File: config.mk
export PLATFORM = asap7
export DESIGN_NAME = rvfi_reorder_buffer
export DESIGN_NICKNAME = d
export VERILOG_FILES = /design/src/rtl/rvfi_reorder_pkg.sv /design/src/rtl/rvfi_reorder_store.sv /design/src/rtl/rvfi_reorder_buffer.sv
export SDC_FILE = /design/constraint.sdc
export NUM_CORES = 2
export LEC_CHECK = 0
export BUFFER_PORTS_ARGS = -buffer_cell BUFx4_ASAP7_75t_R
export CORE_MARGIN = 1
export CORE_UTILIZATION = 50
export CORNER = WC
export DETAILED_ROUTE_END_ITERATION = 7
export PLACE_DENSITY = 0.79
export SYNTH_ARGS = -nofsm -noshare
export SYNTH_HDL_FRONTEND = slang
export SYNTH_SLANG_ARGS = --single-unit
File: constraint.sdc
# times in ps, capacitances in fF
create_clock -name clock -period 2150 [get_ports clock]
set_input_delay 645 -clock clock [delete_from_list [all_inputs] [get_ports clock]]
set_output_delay 645 -clock clock [all_outputs]
set_load 3 [all_outputs]
File: src/rtl/rvfi_reorder_pkg.sv
// Shared types for the RVFI reorder buffer: the buffered retirement record,
// the input classification and the window classifier.
package rvfi_reorder_pkg;

    localparam int ENTRY_XLEN = 32;

    typedef struct packed {
        logic [63:0]           order;
        logic [31:0]           insn;
        logic [ENTRY_XLEN-1:0] pc_rdata;
        logic [4:0]            rs1_addr;
        logic [4:0]            rs2_addr;
        logic [4:0]            rd_addr;
        logic [ENTRY_XLEN-1:0] rd_wdata;
        logic                  trap;
    } rvfi_reorder_entry_t;

    typedef enum logic [1:0] {
        IN_WINDOW,
        STALE,
        AHEAD
    } rvfi_class_e;

    // Orders behind next_order by less than half the 64-bit space count as
    // already retired; anything past the window counts as ahead.
    function automatic rvfi_class_e classify(input logic [63:0] in_order,
                                             input logic [63:0] next_order,
                                             input int unsigned depth);
        logic [63:0] delta;
        logic [63:0] behind;
        delta  = in_order - next_order;
        behind = next_order - in_order;
        if (delta < 64'(depth)) return IN_WINDOW;
        if ((behind != 64'd0) && !behind[63]) return STALE;
        return AHEAD;
    endfunction

endpackage

File: src/rtl/rvfi_reorder_store.sv
// Slot array for the reorder buffer: one record and one valid bit per slot,
// with a write port for arrivals and a read/clear port for the drain head.
module rvfi_reorder_store
    import rvfi_reorder_pkg::*;
#(
    parameter int DEPTH = 8
) (
    input  logic                       clock,
    input  logic                       resetn,
    input  logic [$clog2(DEPTH)-1:0]   wr_index,
    input  rvfi_reorder_entry_t        wr_entry,
    input  logic                       we,
    input  logic [$clog2(DEPTH)-1:0]   rd_index,
    input  logic                       re,
    output logic [DEPTH-1:0]           valid,
    output rvfi_reorder_entry_t        rd_entry
);

    rvfi_reorder_entry_t mem [DEPTH];

    // NOTE: the payload array has no reset; the valid bits alone decide
    // whether a slot's contents mean anything.
    always_ff @(posedge clock) begin
        if (we) mem[wr_index] <= wr_entry;
    end

    // Write and clear never target the same slot: the drained head is valid,
    // so an arrival for it is a dropped duplicate.
    always_ff @(posedge clock or negedge resetn) begin
        if (!resetn) begin
            valid <= '0;
        end else begin
            if (re) valid[rd_index] <= 1'b0;
            if (we) valid[wr_index] <= 1'b1;
        end
    end

    assign rd_entry = mem[rd_index];

endmodule

File: src/rtl/rvfi_reorder_buffer.sv
// Reorders retirement records tagged with `order` and emits them on a single
// RVFI channel strictly in increasing order, one per cycle, gap-free.
module rvfi_reorder_buffer
    import rvfi_reorder_pkg::*;
#(
    parameter int          XLEN        = 32,
    parameter int          DEPTH       = 8,
    // Starting value of next_order after reset; 0 in normal use.
    parameter logic [63:0] RESET_ORDER = 64'd0
) (
    input  logic                     clock,
    input  logic                     resetn,
    input  logic                     in_valid,
    output logic                     in_ready,
    input  logic [63:0]              in_order,
    input  logic [31:0]              in_insn,
    input  logic [XLEN-1:0]          in_pc_rdata,
    input  logic [4:0]               in_rs1_addr,
    input  logic [4:0]               in_rs2_addr,
    input  logic [4:0]               in_rd_addr,
    input  logic [XLEN-1:0]          in_rd_wdata,
    input  logic                     in_trap,
    output logic                     rvfi_valid,
    output logic [63:0]              rvfi_order,
    output logic [31:0]              rvfi_insn,
    output logic [XLEN-1:0]          rvfi_pc_rdata,
    output logic [4:0]               rvfi_rs1_addr,
    output logic [4:0]               rvfi_rs2_addr,
    output logic [4:0]               rvfi_rd_addr,
    output logic [XLEN-1:0]          rvfi_rd_wdata,
    output logic                     rvfi_trap,
    output logic [$clog2(DEPTH):0]   occupancy,
    output logic                     err_sticky
);

    localparam int IW = $clog2(DEPTH);
    localparam int OW = IW + 1;

    logic [63:0]         next_order;
    rvfi_class_e         in_class;
    rvfi_reorder_entry_t wr_entry;
    rvfi_reorder_entry_t rd_entry;
    logic [DEPTH-1:0]    slot_valid;
    logic                slot_busy;
    logic                store;
    logic                drain;
    logic                err_set;

    always_comb begin
        wr_entry = '{order: in_order, insn: in_insn, pc_rdata: in_pc_rdata,
                     rs1_addr: in_rs1_addr, rs2_addr: in_rs2_addr,
                     rd_addr: in_rd_addr, rd_wdata: in_rd_wdata, trap: in_trap};
        in_class  = classify(in_order, next_order, DEPTH);
        in_ready  = (in_class != AHEAD);
        slot_busy = slot_valid[in_order[IW-1:0]];
        store     = in_valid && (in_class == IN_WINDOW) && !slot_busy;
        err_set   = in_valid && ((in_class == STALE) ||
                                 ((in_class == IN_WINDOW) && slot_busy));
        drain     = slot_valid[next_order[IW-1:0]];
    end

    rvfi_reorder_store #(
        .DEPTH (DEPTH)
    ) u_store (
        .clock    (clock),
        .resetn   (resetn),
        .wr_index (in_order[IW-1:0]),
        .wr_entry (wr_entry),
        .we       (store),
        .rd_index (next_order[IW-1:0]),
        .re       (drain),
        .valid    (slot_valid),
        .rd_entry (rd_entry)
    );

    // NOTE: every register here is assigned with <= so all of them sample
    // the same pre-edge values of drain, store and next_order.
    always_ff @(posedge clock or negedge resetn) begin
        if (!resetn) begin
            next_order    <= RESET_ORDER;
            rvfi_valid    <= 1'b0;
            rvfi_order    <= '0;
            rvfi_insn     <= '0;
            rvfi_pc_rdata <= '0;
            rvfi_rs1_addr <= '0;
            rvfi_rs2_addr <= '0;
            rvfi_rd_addr  <= '0;
            rvfi_rd_wdata <= '0;
            rvfi_trap     <= 1'b0;
            occupancy     <= '0;
            err_sticky    <= 1'b0;
        end else begin
            rvfi_valid <= drain;
            if (drain) begin
                rvfi_order    <= rd_entry.order;
                rvfi_insn     <= rd_entry.insn;
                rvfi_pc_rdata <= rd_entry.pc_rdata;
                rvfi_rs1_addr <= rd_entry.rs1_addr;
                rvfi_rs2_addr <= rd_entry.rs2_addr;
                rvfi_rd_addr  <= rd_entry.rd_addr;
                rvfi_rd_wdata <= rd_entry.rd_wdata;
                rvfi_trap     <= rd_entry.trap;
                next_order    <= next_order + 64'd1;
            end
            occupancy <= occupancy + OW'(store) - OW'(drain);
            if (err_set) err_sticky <= 1'b1;
        end
    end

endmodule
File: asap7_excerpts/config.mk
# Some lines of asap7/config.mk
# A value set with ?= is a default, which the design's own settings replace.
export DONT_USE_CELLS          = *x1p*_ASAP7* *xp*_ASAP7*
export DONT_USE_CELLS          += SDF* ICG*
export IO_PLACER_H             ?= M4
export IO_PLACER_V             ?= M5
export PLACE_DENSITY ?= 0.60
export MIN_ROUTING_LAYER       ?= M2
export MIN_CLK_ROUTING_LAYER   ?= M4
export MAX_ROUTING_LAYER       ?= M7
File: asap7_excerpts/tech.lef
# Some lines of asap7/lef/asap7_tech_1x_201209.lef
LAYER M1
  TYPE ROUTING ;
  DIRECTION VERTICAL ;
  PITCH 0.036 ;
  WIDTH 0.018 ;
END M1
LAYER M2
  TYPE ROUTING ;
  DIRECTION HORIZONTAL ;
  WIDTH 0.018 ;
  PITCH 0.045 0.036 ;
END M2
LAYER M3
  TYPE ROUTING ;
  DIRECTION VERTICAL ;
  PITCH 0.036 ;
  WIDTH 0.018 ;
END M3
LAYER M4
  TYPE ROUTING ;
  DIRECTION HORIZONTAL ;
  PITCH 0.048 ;
  WIDTH 0.024 ;
END M4
LAYER M5
  TYPE ROUTING ;
  DIRECTION VERTICAL ;
  PITCH 0.048 ;
  WIDTH 0.024 ;
END M5
LAYER M6
  TYPE ROUTING ;
  DIRECTION HORIZONTAL ;
  PITCH 0.064 ;
  WIDTH 0.032 ;
END M6
LAYER M7
  TYPE ROUTING ;
  DIRECTION VERTICAL ;
  PITCH 0.064 ;
  WIDTH 0.032 ;
  TYPE ROUTING ;
  DIRECTION VERTICAL ;
END M7
# Some lines of asap7/lef/asap7sc7p5t_28_R_1x_220121a.lef
SITE asap7sc7p5t
  CLASS CORE ;
  SIZE 0.054 BY 0.270 ;
END asap7sc7p5t
File: asap7_excerpts/setRC.tcl
# Some lines of asap7/setRC.tcl
# Resistance in kohm and capacitance in fF, per um of wire. Final timing uses extracted values instead.
set_layer_rc -layer M2 -resistance 4.62311E-02 -capacitance 1.84542E-01
set_layer_rc -layer M3 -resistance 3.63251E-02 -capacitance 1.53955E-01
set_layer_rc -layer M4 -resistance 2.03083E-02 -capacitance 1.89434E-01
set_layer_rc -layer M5 -resistance 1.93005E-02 -capacitance 1.71593E-01
set_layer_rc -layer M6 -resistance 1.18619E-02 -capacitance 1.76146E-01
set_layer_rc -layer M7 -resistance 1.25311E-02 -capacitance 1.47030E-01
set_wire_rc -signal -resistance 3.23151E-02 -capacitance 1.73323E-01
set_wire_rc -clock -resistance 5.13971E-02 -capacitance 1.44549E-01
File: asap7_excerpts/cells.lib
/* Parts of the Liberty data used for synthesis and timing (excerpt, values as in the source). It
   holds, for a selection of cell families, the type with the most total area after synthesis. Some
   cells of the worst setup path after layout are included. Some of that path's arcs have their
   delay table, with only the index points near the path's slews and loads. Where several tables fit
   an arc's edges, the slowest sets its delay; tables that set no delay on this path are left out.
   The other tables are samples, cut to their first index points. Units and nominal conditions, the
   same in each file, are given once. Everything else is left out. */
/* asap7/lib/NLDM/asap7sc7p5t_INVBUF_RVT_SS_nldm_220122.lib.gz */
library (asap7sc7p5t_INVBUF_RVT_SS_nldm_211120) {
  delay_model : table_lookup;
  capacitive_load_unit (1,ff);
  leakage_power_unit : "1pW";
  time_unit : "1ps";
  voltage_unit : "1V";
  nom_temperature : 100;
  nom_voltage : 0.63;
  operating_conditions (PVT_0P63V_100C) {
    process : 1;
    temperature : 100;
    voltage : 0.63;
  }
  lu_table_template (delay_template_7x7_x1) {
    variable_1 : input_net_transition;
    variable_2 : total_output_net_capacitance;
  }
  cell (BUFx2_ASAP7_75t_R) {
    area : 0.0729;
    leakage_power () {
      value : 1885.9;
    }
    pin (Y) {
      direction : output;
      function : "A";
      max_capacitance : 92.16;
    }
    pin (A) {
      direction : input;
      capacitance : 0.5065;
    }
  }
  cell (BUFx4_ASAP7_75t_R) {
    area : 0.10206;
    pin (Y) {
      direction : output;
      function : "A";
      max_capacitance : 184.32;
      timing () {
        related_pin : "A";
        timing_sense : positive_unate;
        timing_type : combinational;
        cell_fall (delay_template_7x7_x1) {
          index_1 ("5, 10");
          index_2 ("5.76, 11.52, 23.04");
          values ( \
            "45.3062, 54.242, 69.6961", \
            "46.899, 55.8737, 71.2988" \
          );
        }
      }
    }
    pin (A) {
      direction : input;
      capacitance : 0.511385;
    }
  }
}
/* asap7/lib/NLDM/asap7sc7p5t_OA_RVT_SS_nldm_211120.lib.gz */
library (asap7sc7p5t_OA_RVT_SS_nldm_211120) {
  lu_table_template (delay_template_7x7_x1) {
    variable_1 : input_net_transition;
    variable_2 : total_output_net_capacitance;
  }
  cell (OA211x2_ASAP7_75t_R) {
    area : 0.11664;
    pin (Y) {
      direction : output;
      function : "(A1 * B * C) + (A2 * B * C)";
      max_capacitance : 92.16;
      timing () {
        related_pin : "B";
        timing_sense : positive_unate;
        timing_type : combinational;
        when : "(A1 * !A2 * C)";
        cell_rise (delay_template_7x7_x1) {
          index_1 ("20, 40, 80, 160");
          index_2 ("1.44, 2.88, 5.76");
          values ( \
            "42.9015, 49.4173, 60.3467", \
            "48.0849, 54.5806, 65.5004", \
            "56.939, 63.5229, 74.5486", \
            "69.511, 76.3504, 87.5727" \
          );
        }
      }
    }
    pin (A1) {
      direction : input;
      capacitance : 0.452518;
    }
    pin (A2) {
      direction : input;
      capacitance : 0.481403;
    }
    pin (B) {
      direction : input;
      capacitance : 0.364942;
    }
    pin (C) {
      direction : input;
      capacitance : 0.375156;
    }
  }
  cell (OA21x2_ASAP7_75t_R) {
    area : 0.10206;
    leakage_power () {
      value : 2495.68;
    }
    pin (Y) {
      direction : output;
      function : "(A1 * B) + (A2 * B)";
      max_capacitance : 92.16;
    }
    pin (A1) {
      direction : input;
      capacitance : 0.513005;
    }
    pin (A2) {
      direction : input;
      capacitance : 0.542924;
    }
    pin (B) {
      direction : input;
      capacitance : 0.531608;
    }
  }
}
/* asap7/lib/NLDM/asap7sc7p5t_SEQ_RVT_SS_nldm_220123.lib */
library (asap7sc7p5t_SEQ_RVT_SS_nldm_220123) {
  power_lut_template (passive_power_template_7x1) {
    variable_1 : input_transition_time;
  }
  cell (DFFHQNx1_ASAP7_75t_R) {
    area : 0.2916;
    leakage_power () {
      value : 3148.24;
    }
    pin (QN) {
      direction : output;
      function : "IQN";
      max_capacitance : 46.08;
    }
    pin (CLK) {
      direction : input;
      capacitance : 0.446638;
      internal_power () {
        when : "(!D * !QN)";
        fall_power (passive_power_template_7x1) {
          index_1 ("5, 10, 20");
          values ( \
            "0.451302, 0.449199, 0.445102" \
          );
        }
      }
    }
    pin (D) {
      direction : input;
      capacitance : 0.524726;
    }
    ff (IQN,IQNN) {
      clocked_on : "CLK";
      next_state : "!D";
    }
  }
}
/* asap7/lib/NLDM/asap7sc7p5t_SIMPLE_RVT_SS_nldm_211120.lib.gz */
library (asap7sc7p5t_SIMPLE_RVT_SS_nldm_211120) {
  lu_table_template (delay_template_7x7_x1) {
    variable_1 : input_net_transition;
    variable_2 : total_output_net_capacitance;
  }
  power_lut_template (power_template_7x7_x1) {
    variable_1 : input_transition_time;
    variable_2 : total_output_net_capacitance;
  }
  cell (AND4x1_ASAP7_75t_R) {
    area : 0.10206;
    pin (Y) {
      direction : output;
      function : "(A * B * C * D)";
      max_capacitance : 46.08;
      timing () {
        related_pin : "C";
        timing_sense : positive_unate;
        timing_type : combinational;
        cell_rise (delay_template_7x7_x1) {
          index_1 ("40, 80, 160");
          index_2 ("1.44, 2.88");
          values ( \
            "56.3401, 67.2773", \
            "63.245, 74.4758", \
            "74.1178, 85.4863" \
          );
        }
      }
    }
    pin (A) {
      direction : input;
      capacitance : 0.553061;
    }
    pin (B) {
      direction : input;
      capacitance : 0.510941;
    }
    pin (C) {
      direction : input;
      capacitance : 0.507309;
    }
    pin (D) {
      direction : input;
      capacitance : 0.526481;
    }
  }
  cell (NAND2x1_ASAP7_75t_R) {
    area : 0.08748;
    leakage_power () {
      value : 1019.9;
    }
    pin (Y) {
      direction : output;
      function : "(!A) + (!B)";
      max_capacitance : 46.08;
      internal_power () {
        related_pin : "B";
        rise_power (power_template_7x7_x1) {
          index_1 ("5, 10");
          index_2 ("0.72, 1.44, 2.88");
          values ( \
            "0.154834, 0.159677, 0.1632", \
            "0.148475, 0.154539, 0.158739" \
          );
        }
      }
    }
    pin (A) {
      direction : input;
      capacitance : 0.924899;
    }
    pin (B) {
      direction : input;
      capacitance : 0.924444;
    }
  }
  cell (OR4x1_ASAP7_75t_R) {
    area : 0.10206;
    pin (Y) {
      direction : output;
      function : "(A) + (B) + (C) + (D)";
      max_capacitance : 46.08;
      timing () {
        related_pin : "A";
        timing_sense : positive_unate;
        timing_type : combinational;
        cell_fall (delay_template_7x7_x1) {
          index_1 ("5, 10, 20, 40");
          index_2 ("0.72, 1.44, 2.88");
          values ( \
            "50.1902, 56.5222, 66.5801", \
            "50.6596, 56.9817, 67.0799", \
            "52.3696, 58.6737, 68.78", \
            "57.2389, 63.5329, 73.6193" \
          );
        }
      }
    }
    pin (A) {
      direction : input;
      capacitance : 0.553988;
    }
    pin (B) {
      direction : input;
      capacitance : 0.50988;
    }
    pin (C) {
      direction : input;
      capacitance : 0.505853;
    }
    pin (D) {
      direction : input;
      capacitance : 0.524946;
    }
  }
  cell (OR5x1_ASAP7_75t_R) {
    area : 0.11664;
    pin (Y) {
      direction : output;
      function : "(A) + (B) + (C) + (D) + (E)";
      max_capacitance : 46.08;
      timing () {
        related_pin : "C";
        timing_sense : positive_unate;
        timing_type : combinational;
        cell_fall (delay_template_7x7_x1) {
          index_1 ("20, 40");
          index_2 ("0.72, 1.44");
          values ( \
            "70.1291, 77.1945", \
            "73.5133, 80.5999" \
          );
        }
      }
    }
    pin (A) {
      direction : input;
      capacitance : 0.483058;
    }
    pin (B) {
      direction : input;
      capacitance : 0.434739;
    }
    pin (C) {
      direction : input;
      capacitance : 0.433194;
    }
    pin (D) {
      direction : input;
      capacitance : 0.434474;
    }
    pin (E) {
      direction : input;
      capacitance : 0.47167;
    }
  }
  cell (XNOR2x2_ASAP7_75t_R) {
    area : 0.16038;
    pin (Y) {
      direction : output;
      function : "(A * B) + (!A * !B)";
      max_capacitance : 92.16;
      timing () {
        related_pin : "B";
        timing_sense : negative_unate;
        timing_type : combinational;
        when : "!A";
        cell_fall (delay_template_7x7_x1) {
          index_1 ("40, 80");
          index_2 ("1.44, 2.88, 5.76");
          values ( \
            "61.3654, 66.9726, 76.0082", \
            "69.093, 74.6678, 83.7015" \
          );
        }
      }
    }
    pin (A) {
      direction : input;
      capacitance : 0.902191;
    }
    pin (B) {
      direction : input;
      capacitance : 0.858791;
    }
  }
}
Word-level counts from Yosys, hierarchy flattened
Memory sizes are Yosys's and may differ from the RTL's. A register that Yosys moved wholly into a read port is not among the register bits.
Index checks and enable logic that the tools add are counted.
{ "word_totals": {"ff_bits": 78, "latchBits": 0, "ram_bits": 1408, "rom_bits": 0, "out_inout_bits": 183, "wordCells": 53, "memories": 1} }
{ "classes": {"n_addsub": 5, "n_mul": 0, "div_mod_pow": 0, "n_lt_le_gt_ge": 5, "n_eq_ne": 2, "shifts": 0, "mux": 19, "bitwise_logic": 3, "n_reduce_logical": 13} }
{ "memory_table": {"columns": ["memory", "depth", "width", "rd", "rd_clocked_by_memory_dff", "write_ports", "line", "source"], "rows": [
  ["u_store.mem", 8, 176, 1, 1, 1, "rvfi_reorder_store.sv:19", "rvfi_reorder_entry_t mem [DEPTH];"]
]} }
{ "op_table": {"columns": ["operator", "count"], "rows": [
  ["subtractor 64 bit", 2],
  ["adder 64 x 1 -> 64 bit (second input constant)", 1],
  ["< comparator 64 x 4 -> 1 bit (second input constant)", 1],
  ["nonzero test 64 bit", 1],
  ["2-to-1 mux 8 bit", 2],
  ["2-to-1 mux 1 bit", 9],
  ["bitwise AND 8 bit", 1],
  ["< comparator 3 x 4 -> 1 bit (second input constant)", 2],
  ["2-to-1 mux 2 bit", 4],
  ["inverter 8 bit", 1],
  ["OR 8 bit", 1],
  ["logical AND 1 bit", 7],
  ["binary-select mux 1 bit (select 3 bit)", 2],
  ["demux 1 bit (select 3 bit)", 2],
  [">= comparator 3 x 1 -> 1 bit (second input constant)", 2],
  ["adder 4 x 1 -> 4 bit", 1],
  ["subtractor 4 x 1 -> 4 bit", 1],
  ["logical NOT 1 bit", 3],
  ["equality test 2 x 1 -> 1 bit (second input constant)", 1],
  ["logical NOT 2 bit", 1],
  ["!= test 2 bit (second input constant)", 1],
  ["logical OR 1 bit", 1]
]} }

Logic depth before layout (Yosys ltp)
{ "depth": {"ltp_word": 12, "ltp_mapped": 19, "ltp_nobuf": 15} }

Modules after synthesis
Synthesis repeated with hierarchy kept, for this count alone.
{ "unflattened": {"cells_unflattened": 9566, "area_unflattened_um2": 1216.132} }
{ "by_module_without_submodules": {"columns": ["mod", "instances", "cells_each", "area_per_inst_um2", "seq_area_each_um2"], "rows": [
  ["rvfi_reorder_store", 1, 7116, 903.945, 413.605],
  ["rvfi_reorder_buffer", 1, 2450, 312.187, 93.254]
]} }

Least setup slack after synthesis
No wires, ideal clock.
{ "synth_path": {"path_type": "input -> output", "start": "input in_order[4]", "end": "output in_ready", "t_arrival_ps": 1413.4, "required_time_ps": 1505.0, "setup_slack_ps": 91.6, "stages": 14, "path_buffers": 2, "cell_sequence": "BUFx2 -> XOR2x2 -> AND4x1 -> AND2x2 -> AO221x1 -> XNOR2x2 -> OR4x1 -> OR5x1 -> OR4x1 -> OR5x1 -> OR4x1 -> BUFx3 -> OR2x2 -> OAI21x1"} }
{ "synth_between": {"elab_chain_len": 8, "elab_cells_between_ends": 13} }
{ "synth_lines": {"columns": ["item", "line", "source"], "rows": [
  ["start: declaration", "rvfi_reorder_buffer.sv:15", "input logic [63:0] in_order,"],
  ["parallel branches: the longest is 6 deep, another holds subtractor 64 bit", null, null],
  ["2-to-1 mux 2 bit (*)", "rvfi_reorder_pkg.sv:34", "if ((behind != 64'd0) && !behind[63]) return STALE;"],
  ["!= test 2 bit (*)", "rvfi_reorder_buffer.sv:54", "in_ready = (in_class != AHEAD);"],
  ["end: declaration", "rvfi_reorder_buffer.sv:14", "output logic in_ready,"]
]} }
Every way passes the cells marked *. The select of a mux whose other input is x is not followed.

Worst setup path after layout
{ "layout_path": {"start": "input in_order[5]", "end": "output in_ready"} }
Same word-level chain as after synthesis.

Cells and area after synthesis, for the excerpt's cell types
{ "synth_cell_usage": {"columns": ["cell", "count", "area_um2"], "rows": [
  ["DFFHQNx1", 1408, 410.573],
  ["NAND2x1", 2024, 177.060],
  ["OA21x2", 1656, 169.011],
  ["OA211x2", 583, 68.001],
  ["BUFx2", 686, 50.009],
  ["XNOR2x2", 109, 17.481],
  ["AND4x1", 82, 8.369],
  ["OR4x1", 38, 3.878],
  ["OR5x1", 29, 3.383],
  ["other types (31)", 3187, 350.299],
  ["total", 9802, 1258.064]
]} }

Cell delays on the worst setup path of the routed design
With extracted wires. A load is pins plus wire; the timer also models wire resistance, so a delay can differ from the table's value at that load.
{ "layout_path_start": {"path_type": "input -> output", "input_arrival_ps": 645.0} }
{ "layout_path_arcs": {"columns": ["cell", "arc", "edges", "wire_delay_in_ps", "input_transition_ps", "output_load_fF", "cell_delay_ps"], "rows": [
  ["BUFx4", "A -> Y", "fall -> fall", 0.2, 0.5, 12.10, 51.9],
  ["XOR2x2", "B -> Y", "fall -> rise", 4.3, 47.6, 7.18, 82.4],
  ["AND4x1", "C -> Y", "rise -> rise", 0.8, 63.4, 2.50, 68.4],
  ["OA211x2", "B -> Y", "rise -> rise", 0.5, 49.2, 1.75, 51.5],
  ["OR3x1", "C -> Y", "rise -> rise", 0.1, 24.9, 4.04, 49.0],
  ["XNOR2x2", "B -> Y", "rise -> fall", 0.5, 64.5, 0.62, 62.9],
  ["OR4x1", "A -> Y", "fall -> fall", 0.0, 14.9, 1.06, 54.5],
  ["OR5x1", "C -> Y", "fall -> fall", 0.1, 25.8, 1.11, 74.9],
  ["OR4x1", "D -> Y", "fall -> fall", 0.2, 30.2, 0.57, 60.0],
  ["OR5x1", "D -> Y", "fall -> fall", 0.0, 20.3, 1.17, 77.0],
  ["OR4x1", "C -> Y", "fall -> fall", 0.1, 30.8, 1.72, 68.7],
  ["OR2x2", "A -> Y", "fall -> fall", 0.3, 33.3, 2.46, 46.2],
  ["OAI21x1", "B -> Y", "fall -> rise", 0.2, 23.0, 2.30, 19.7],
  ["BUFx4", "A -> Y", "rise -> rise", 0.6, 47.7, 3.41, 50.1]
]} }
{ "layout_path_end": {"t_arrival_ps": 1470.6, "required_time_ps": 1505.0, "setup_slack_ps": 34.4} }

==> metrics.txt <==
largest net degree at the start of global routing=about 110; Slew HR=8.75%; Critical Path Start Type=primary input; placed inst area=roughly 1300 um^2; commonest non-fill, non-tap cell in the layout=NAND2x1; Worst Setup End Kind=primary output; routed wl M3=13.5 mm; P&R area growth vs syn=6.15%; cell count after synthesis=between 9,000 and 10,000; post-DR wirelength/cell=between 2 and 3 um; multi-input logic area=around 660 um^2; Slew Viols, Final=0; core region area=2500 um^2; Max Clk Rate=approximately 470 MHz; wl on M2=between 10 and 15 mm; CP delay by family, top=simple AND/OR/NAND/NOR gates; slew at the pin with the worst max-slew slack=292 ps; Layout Nets=between 10,000 and 15,000; Tmin final=2116 ps; CTS tree=done; Cell variety after synth=40; Die Wd=52.2 um; global route overflow=0; Leak=between 15 and 20 uW; setup TNS after final layout=0 ps; Critical Path Fanout Max=16; mapped cell area=1260 um^2; Starting Density=between 50 and 60%; die area=2720 um^2; CTS Root Cell=BUFx16f; post_cts resized=0; first-pass GRT wire length=42.3 mm; worst min path class=reg2reg; crit-path most repeated cell=OR4x1; share of layout cells above drive strength 1=36.9%; Register Area=507 um^2; number of global-route vias before repair=76,615; io pins=between 300 and 400; Placed Instances=between 10,000 and 15,000; Synth Flop Type=DFFHQNx1; CTS Sinks=1,662; Post-route DRC=0; Placement Rows=185; syn_area_per_cell=0.128 um^2; Placement Setup Slack=47.6 ps; GRT Total Usage=between 10% and 20%; required time worst endpoint=1505 ps; ys async rst share=15.3%; aggregate routed wire length=27.9 mm; WL M4=3.33 mm; register area share after synthesis=40.3%; PwrDens=1080 nW/um^2; final critical-path setup slack=34.4 ps; Max Cap Viol=0; Via density=around 8.2; status=completed; post-route ant nets=0; register bit total from synthesis=approximately 1,700; Die Ht=~52 um; CTS max path bufs=3; Final Skew=17.1 ps; final std cells w/o fill=between 10,000 and 15,000; Tcrit/Tclk final=a little over nine tenths; port bufs=361; Largest stage delay, worst path=82 ps; peak supply drop=0.000872 V; most frequent cells in the layout=NAND2x1, OA21x2, DFFHQNx1; number of H-tree levels=3; YS warnings=1; Post-CTS Hold Fix Bufs=0; crit path DAT=between 1000 and 1500 ps; router iterations before antenna repair=4; Clock Latency Late Sink=145 ps; critical path class=in2out; Initial DRC Count=1,990; final hold vios=0; FILL cells=11,944; Post-CTS Setup Inserts=0; Antenna diodes=0; endpoints failing setup=0; Vias=86,297; CP Cell Sequence=BUFx4, XOR2x2, AND4x1, OA211x2, OR3x1, XNOR2x2, OR4x1, OR5x1, OR4x1, OR5x1, OR4x1, OR2x2, OAI21x1, BUFx4; Crit-path slowest cell=XOR2x2; TritonCTS buffer count=93; clk slew on worst S/H paths=21 ps; Worst Path Buf+Inv=2; RD Place Congestion=0.651; RSZ-0062 raised after global routing=false; Final Cell Area=about 1300 um^2; Post-DP HPWL=18.5 mm
worst paths after layout:
| check | startpoint | to | slack, ps | depth (start not counted) |
|---|---|---|---|---|
| max in group asynchronous | resetn | rvfi_pc_rdata[21]$_DFFE_PN0P_ | 1174 | 4 |
| setup reg to reg | next_order[2]$_DFFE_PN0P_ | u_store.mem[6][111]$_DFFE_PP_ | 767 | 16 |
| hold reg to reg | u_store.mem[7][114]$_DFFE_PP_ | u_store.mem[7][114]$_DFFE_PP_ | 76 | 1 |
| min in group asynchronous | resetn | next_order[31]$_DFFE_PN0P_ | 511 | 1 |
| hold / removal | u_store.mem[7][114]$_DFFE_PP_ | u_store.mem[7][114]$_DFFE_PP_ | 76 | 1 |
| setup / recovery | in_order[5] | in_ready | 34 | 14 |
layout make-up:
class,instances,share of cell area [%]
clock inverters,28,0.313
multi-input cells,6603,49.5
well taps,557,1.22
repair buffers,508,3.88
inverters,779,2.56
tie cells,254,0.832
flip-flops and latches,1662,38.0
clock buffers,147,3.75
kinds of logic (layout without fill, tap and decap cells):
group                      after synthesis  after routing  share of synthesized area [%]
buffers and inverters                 1536           1462                           7.18
adders and majority gates               38             38                          0.402
other                                    1            254                        0.00348
xor gates and xnor gates               222            222                           2.83
DFF                                   1662           1662                           40.3
AOI/OAI and AO/OA                     3192           3192                           27.1
and+or+nand+nor                       3151           3151                           22.2
metal layers:
| metal | GRT usage (%) | part of all wire (%) | up-vias |
|---|---|---|---|
| M5 | 2.18 | 2.8 | 21 |
| M6 | 0 | 0.11 | 2 |
| M4 | 3.39 | 12 | 589 |
| M2 | 28.4 | 37 | 47850 |
| M7 | 0 | 0.014 | - |
| M1 | - | - | 32560 |
| M3 | 24.2 | 48 | 5275 |
through the flow:
stage | util [%] | total power (uW) | hold WS, ps
after detailed placement | 51.2 | 788 | 75.3
after floorplan | - | 768 | 72.1
after global placement | 51.2 | 787 | 74.2
final | 53.4 | 1440 | 75.8
after CTS | 53.4 | 1440 | 76.7
after global routing | 53.4 | 1470 | 78.0
where the power goes:
group / switching (uW) / internal, uW / total, uW
sequential: 0.000211 / 693 / 699
clock: 257 / 413 / 672
combinational: 33.9 / 21.9 / 68.1
cells in the mapped netlist (7+ instances only):
master       instances  area [um^2]
OA22x2               7         1.02
OR5x1               29         3.38
XNOR2x2            109         17.5
OA211x2            583         68.0
OR4x1               38         3.88
AND4x1              82         8.37
MAJx2               37         4.86
AND2x2             188         16.4
BUFx3               71         6.21
OR2x2              258         22.6
DFFHQNx1          1408          411
OR3x1              232         20.3
XOR2x2             113         18.1
AO211x2             16         3.73
DFFASRHQNx1        254         96.3
AO21x1             529         46.3
AND5x1              16         1.87
AO32x1              10         1.17
OA31x2               9         1.97
AOI211x1            13         2.27
AO31x2               8         1.87
NOR3x1               8         1.28
OAI22x1             10         1.46
OAI21x1            250         29.2
BUFx2              686         50.0
AOI221x1            14         2.86
NAND2x1           2024          177
AO221x1             28         4.08
OA21x2            1656          169
NAND3x1              8         1.28
NOR2x1             222         19.4
INVx1              779         34.1
AOI21x1             42         4.90
AO22x1              11         1.44
AND3x1              46         4.02
registers in the layout (all words and copies together), names as in the netlist:
name and cells:
err_sticky 1, next_order 64, occupancy 4, rvfi_insn 32, rvfi_order 64, rvfi_pc_rdata 32, rvfi_rd_addr 5, rvfi_rd_wdata 32
rvfi_rs1_addr 5, rvfi_rs2_addr 5, rvfi_trap 1, rvfi_valid 1, u_store.mem 1408, u_store.valid 8
worst reg2reg max path, stage delays in order (launching register included):
cell and delay [ps]:
DFFASRHQNx1 169, XOR2x2 91, OA211x2 71, OA211x2 59, OR3x1 68, XNOR2x2 48, OR4x1 55, OR5x1 75
OR4x1 60, OR5x1 77, OR4x1 69, BUFx2 59, OR5x2 158, BUFx6f 85, BUFx6f 74, NAND2x1 101
OA21x2 40
(Power assumes the default switching activity.)
